--- src/rtl/arb_pkg.sv ---
// Shared types and constants for the four-way bus arbiter.
// Optional build macro: ARB_FIXED_PRIO_EN (fixed a>b>c>d priority in rr_pick4).
package arb_pkg;
  localparam int N_REQ  = 4;
  localparam int IDX_W  = 2;
  localparam int HOLD_W = 4;
  localparam int DATA_W = 16;

  typedef enum logic {
    IDLE  = 1'b0,
    GRANT = 1'b1
  } state_t;

  // One-hot strobe for a requester index.
  function automatic logic [N_REQ-1:0] idx_onehot(input logic [IDX_W-1:0] idx);
    return N_REQ'(1) << idx;
  endfunction
endpackage

--- src/rtl/bus_arbiter4way16_rr_pick4.sv ---
// Combinational requester picker.
// Default: round-robin search starting just after 'last', wrapping.
// With ARB_FIXED_PRIO_EN defined: fixed priority a>b>c>d, 'last' is ignored.
module rr_pick4
  import arb_pkg::*;
(
  input  logic [N_REQ-1:0] req,
  input  logic [IDX_W-1:0] last,
  output logic [IDX_W-1:0] pick,
  output logic             any
);
`ifdef ARB_FIXED_PRIO_EN
  logic unused_last;
  assign unused_last = ^last;

  // Lowest set index wins; scan downwards so the lowest overwrites last.
  always_comb begin
    any  = |req;
    pick = '0;
    for (int i = N_REQ - 1; i >= 0; i--) begin
      if (req[i]) pick = IDX_W'(i);
    end
  end
`else
  logic [IDX_W-1:0] cand;

  // Search offsets last+1 .. last+4; scan from the far end so the nearest wins.
  always_comb begin
    any  = |req;
    pick = '0;
    cand = '0;
    for (int k = N_REQ; k >= 1; k--) begin
      cand = last + IDX_W'(k);
      if (req[cand]) pick = cand;
    end
  end
`endif
endmodule

--- src/rtl/mux4way16.sv ---
// Plain 4-way 16-bit data multiplexer; select 0..3 picks a..d.
module mux4way16 (
  input  logic [15:0] a,
  input  logic [15:0] b,
  input  logic [15:0] c,
  input  logic [15:0] d,
  input  logic [1:0]  sel,
  output logic [15:0] out
);
  // Route the selected input straight through.
  always_comb begin
    out = a;
    case (sel)
      2'd0: out = a;
      2'd1: out = b;
      2'd2: out = c;
      2'd3: out = d;
      default: out = a;
    endcase
  end
endmodule

--- src/rtl/bus_arbiter4way16.sv ---
// Round-robin arbiter sharing one registered 16-bit output between four
// requesters, with a valid/ready output stage and a per-grant beat limit.
// Optional build macro: ARB_FIXED_PRIO_EN (fixed priority instead of round-robin).
module bus_arbiter4way16
  import arb_pkg::*;
#(
  parameter int MAX_HOLD = 4
)(
  input  logic              clk,
  input  logic              reset,
  input  logic [N_REQ-1:0]  req,
  input  logic [DATA_W-1:0] a,
  input  logic [DATA_W-1:0] b,
  input  logic [DATA_W-1:0] c,
  input  logic [DATA_W-1:0] d,
  output logic [N_REQ-1:0]  ack,
  output logic [IDX_W-1:0]  sel,
  output logic [DATA_W-1:0] out,
  output logic              out_valid,
  input  logic              out_ready
);
  state_t             state_q, state_d;
  logic [IDX_W-1:0]   sel_q, sel_d;
  logic [IDX_W-1:0]   last_q, last_d;
  logic [HOLD_W-1:0]  hold_q, hold_d;
  logic [DATA_W-1:0]  out_q, out_d;
  logic               out_valid_q, out_valid_d;

  logic [IDX_W-1:0]   pick;
  logic               any_req;
  logic [DATA_W-1:0]  mux_out;
  logic               space;
  logic               beat;
  logic               last_beat;

  rr_pick4 u_pick (
    .req  (req),
    .last (last_q),
    .pick (pick),
    .any  (any_req)
  );

  mux4way16 u_mux (
    .a   (a),
    .b   (b),
    .c   (c),
    .d   (d),
    .sel (sel_q),
    .out (mux_out)
  );

  // A beat is taken when the granted requester asks and the output slot is free
  // (empty, or being drained this very cycle).
  assign space     = !out_valid_q || out_ready;
  assign beat      = (state_q == GRANT) && req[sel_q] && space;
  assign last_beat = (hold_q == HOLD_W'(MAX_HOLD - 1));

  // State register: arbitration state plus output stage.
  always_ff @(posedge clk) begin
    if (reset) begin
      state_q     <= IDLE;
      sel_q       <= '0;
      last_q      <= IDX_W'(N_REQ - 1);
      hold_q      <= '0;
      out_q       <= '0;
      out_valid_q <= 1'b0;
    end else begin
      state_q     <= state_d;
      sel_q       <= sel_d;
      last_q      <= last_d;
      hold_q      <= hold_d;
      out_q       <= out_d;
      out_valid_q <= out_valid_d;
    end
  end

  // Next-state: arbitrate in IDLE, release on hold limit or dropped request.
  always_comb begin
    state_d = state_q;
    sel_d   = sel_q;
    last_d  = last_q;
    hold_d  = hold_q;
    case (state_q)
      IDLE: begin
        if (any_req) begin
          sel_d   = pick;
          hold_d  = '0;
          state_d = GRANT;
        end
      end
      GRANT: begin
        if (beat) begin
          if (last_beat) begin
            // Clear the counter on release so it never reaches MAX_HOLD.
            hold_d  = '0;
            last_d  = sel_q;
            state_d = IDLE;
          end else begin
            hold_d = hold_q + HOLD_W'(1);
          end
        end else if (!req[sel_q]) begin
          last_d  = sel_q;
          state_d = IDLE;
        end
        // Stalled with request held: keep grant and count untouched.
      end
      default: state_d = IDLE;
    endcase
  end

  // Outputs: accept strobe and output-stage next values.
  always_comb begin
    ack         = '0;
    out_d       = out_q;
    out_valid_d = out_valid_q;
    if (beat) begin
      ack         = idx_onehot(sel_q);
      out_d       = mux_out;
      out_valid_d = 1'b1;
    end else if (out_ready) begin
      out_valid_d = 1'b0;
    end
  end

  assign sel       = sel_q;
  assign out       = out_q;
  assign out_valid = out_valid_q;
endmodule

--- config.mk ---
export PLATFORM = ihp-sg13g2
export DESIGN_NAME = bus_arbiter4way16
export DESIGN_NICKNAME = d
export VERILOG_FILES = /design/src/rtl/arb_pkg.sv /design/src/rtl/bus_arbiter4way16_rr_pick4.sv /design/src/rtl/mux4way16.sv /design/src/rtl/bus_arbiter4way16.sv
export SDC_FILE = /design/constraint.sdc
export NUM_CORES = 1
export LEC_CHECK = 0
export ABC_AREA = 1
export BUFFER_PORTS_ARGS = -buffer_cell sg13g2_buf_2
export CAP_MARGIN = 40
export CELL_PAD_IN_SITES_DETAIL_PLACEMENT = 1
export CELL_PAD_IN_SITES_GLOBAL_PLACEMENT = 1
export CORE_ASPECT_RATIO = 0.75
export CORE_MARGIN = 20
export CORE_UTILIZATION = 38
export DETAILED_ROUTE_END_ITERATION = 10
export GPL_TIMING_DRIVEN = 0
export PLACE_DENSITY_LB_ADDON = 0.1
export SLEW_MARGIN = 20
export SYNTH_ARGS = -nofsm -noshare
export SYNTH_HDL_FRONTEND = slang
export SYNTH_HIERARCHICAL = 1
export SYNTH_SLANG_ARGS = --single-unit
export TNS_END_PERCENT = 20
--- constraint.sdc ---
create_clock -name clk -period 1 [get_ports clk]
set_input_delay 0.1 -clock clk [delete_from_list [all_inputs] [get_ports clk]]
set_output_delay 0.1 -clock clk [all_outputs]
set_load 0.005 [all_outputs]
==> results.toml <==
[sta]
worst_slew_pin_slew_ns = 0.213
finalCriticalPeriod_ns = 1.12
clock_skew_ns = 0.00637
drv_slew = 0
whs_ns = 0.0452
finalHoldViolCount = 0
drv_fanout = 0
period_share_pct = 112
slew_headroom_pct = 91.5
max_freq_mhz = 891
rsz0062_at_grt = "yes"
final.setup.tns_ns = -1.92
worst_slack_ns = -0.123
setup_viol = 27

[setup_path]
reg2reg_setup_slack_ns = -0.12
path_max_fanout = 8
crit_chain = "buf_8, inv_8, nand3_1, nand2_1, nor2_2, nor2b_2, buf_8, buf_16, buf_16, o21ai_1, a21oi_1"
r2r_end = "out[11]$_SDFFE_PP0P_"
worst-path-buf-inv = 5
slowest_delay_ns = 0.21
path_delay_family = "buffers and inverters"
endpoint_kind = "register"
cp_data_required_time_ns = 1.07
r2r_cells = 11
worstSetupStartpointType = "register"
cp_slowest_cell = "dfrbpq_2"
r2r-start = "sel[1]$_SDFFE_PP0P_"
crit_type = "register to register"
arrival_ns = 1.20

[hold_path]
hp-start = "reset"
min_to = "out_valid$_SDFFE_PP0P_"
hold_path_class = "input port to register"
hold_depth = 2

[power]
leakagePower_nw = 270
finalPower_w = 0.00415
ir_worst_vdd_mv = 10.1
power_density_nw_per_um2 = 682

[route]
vias = 2470
post-route-drc-count = 0
metal2_length_mm = 6.49
routed-wl-metal3_mm = 5.42
final_antenna_net_count = 0
vias_per_cell = 4.98
wl_per_cell_um = 24.1
dr_wl_metal4_um = 21
drt_pass1_iterations = 4
drt-initial-drc-count = 88
wirelength_mm = 11.9

[floorplan]
die_height_um = 131
taps = 0
core_area_um2 = 10500
pin_count = 94
start_util_pct = 39.9
fp.dieW_um = 161
die_area_um2 = 21100
rows = 23

[clocking]
path_clk_slew_ns = 0.05
clk_path_buf_depth = 2
cts_sinks = 26
clock_latency_ns = 0.20
cts_hold_buf = 0
cts_buffers = 5
htree_num_levels = 2
ctsRootBufferMaster = "buf_4"
cts_tree = "done"

[job]
cap_violations = 0

[grt]
grt_max_degree = 9
grt_pass1_wl_mm = 18.5
first_global_vias = 2750
overflow = 0
antenna_found_initial = 0
track_usage_pct = 7.62

[yosys]
ys_seq_area_share_pct = 30.4
ys.warnings.count = 5
synthDistinctLibCells = 26
netlist_area_um2 = 4190
syn_inst = 331
postSynthAreaPerCell_um2 = 12.7
ys_ff_latch = 26

[placement]
hpwl_mm = 9.75
dpl_cell_area_um2 = 5320
numPortBuffers = 93
gp_congestion = 0.540

[layout]
area_growth_pct = 45.3
nNetsFinal = 567
n_antenna_cell = 0
drive_gt1_share_pct = 46.4
design_area_um2 = 6090
final_util_pct = 58.0

[outcome]
status = "finished, violations left"
violations = "negative setup slack"
==> cells in the final DEF, fill, tap and decap left out, types with 9 or more instances in the layout <==
| cell type | count |
|---|---|
| nor3_1 | 11 |
| buf_2 | 102 |
| nor2b_1 | 21 |
| inv_1 | 41 |
| buf_4 | 10 |
| o21ai_1 | 22 |
| tiehi | 26 |
| a21oi_1 | 20 |
| dfrbpq_1 | 22 |
| buf_8 | 13 |
| nor2_2 | 14 |
| nand3_1 | 18 |
| nand2_1 | 30 |
| nor2b_2 | 31 |
| nor2_1 | 32 |
| buf_16 | 9 |
| buf_1 | 17 |
| nand2_2 | 25 |
==> worst max path at each step <==
stage / startpoint / end / cells past startpoint
final: sel[1]$_SDFFE_PP0P_ / out[11]$_SDFFE_PP0P_ / 11
after global routing: sel[1]$_SDFFE_PP0P_ / out[11]$_SDFFE_PP0P_ / 11
after CTS: sel[1]$_SDFFE_PP0P_ / ack[0] / 9
after detailed placement: sel[1]$_SDFFE_PP0P_ / out[14]$_SDFFE_PP0P_ / 11
after floorplan: sel[1]$_SDFFE_PP0P_ / out[10]$_SDFFE_PP0P_ / 9
after global placement: sel[1]$_SDFFE_PP0P_ / hold_q[2]$_SDFFE_PP0P_ / 10
==> cell type report <==
class,instances,area [um^2]
clock buffer,5,72.6
buffer,13,337
fill,791,4420
inverter,47,310
multi-input combinational,244,2400
sequential,26,1280
timing repair buffer,133,1500
tie,26,189
clock inverter,2,10.9
==> layer usage <==
layer / GRT usage (%) / vias to the layer above / share of wire, %
Metal2: 18.4 / 1101 / 54
Metal1: - / 1363 / -
Metal5: 0 / - / 0
Metal3: 12.7 / 6 / 45
Metal4: 0 / 0 / 0.18
==> power breakdown <==
part	internal (W)	switching (W)
Combinational	0.00107	0.000944
Clock	0.000191	0.000228
Sequential	0.00163	0.0000902
==> logic make-up after synthesis <==
logic type	count (synthesis)	synth area share, %
AOI/OAI and AO/OA	49	10.8
xor gates and xnor gates	3	1.04
buffers and inverters	60	15.0
DFF	26	30.4
other	1	0.173
and+or+nand+nor	192	42.6
==> metrics by stage <==
step	worst slack, ns	std cells
global route	-0.205	496
CTS	-0.128	492
global placement	-0.189	449
detailed placement	-0.826	463
floorplan	0.0189	356
finish	-0.123	496
==> sequential cells by signal, indices dropped and copies added, names as in the netlist <==
register	flops
out	16
hold_q	4
sel	2
out_valid	1
state_q	1
last_q	2
==> repair_timing <==
| action | in CTS | in global routing |
|---|---|---|
| setup buffers | 22 | 4 |
| pin swaps | 13 | 6 |
| endpoints found under the setup margin | 30 | 30 |
| resized for setup | 66 | 13 |
| gates cloned | 0 | 0 |
==> cells in the mapped netlist <==
cell type,n,area [um^2]
nor2b_2,31,394
inv_4,4,43.5
inv_1,41,223
a21oi_2,1,14.5
buf_16,4,181
inv_2,1,7.26
nor2b_1,21,191
xor2_1,1,14.5
dfrbpq_1,26,1270
nor3_1,19,172
nand2_2,18,196
buf_8,4,94.3
tiehi,1,7.26
xnor2_1,2,29.0
inv_8,1,18.1
nor2_1,32,232
buf_4,3,43.5
nand2_1,37,269
a21oi_1,25,227
nand3_1,18,163
o21ai_1,22,200
nor2_2,14,152
and2_1,1,9.07
a21o_1,1,12.7
nand2b_1,1,9.07
buf_2,2,18.1
Power figures use the tool's default switching activity.
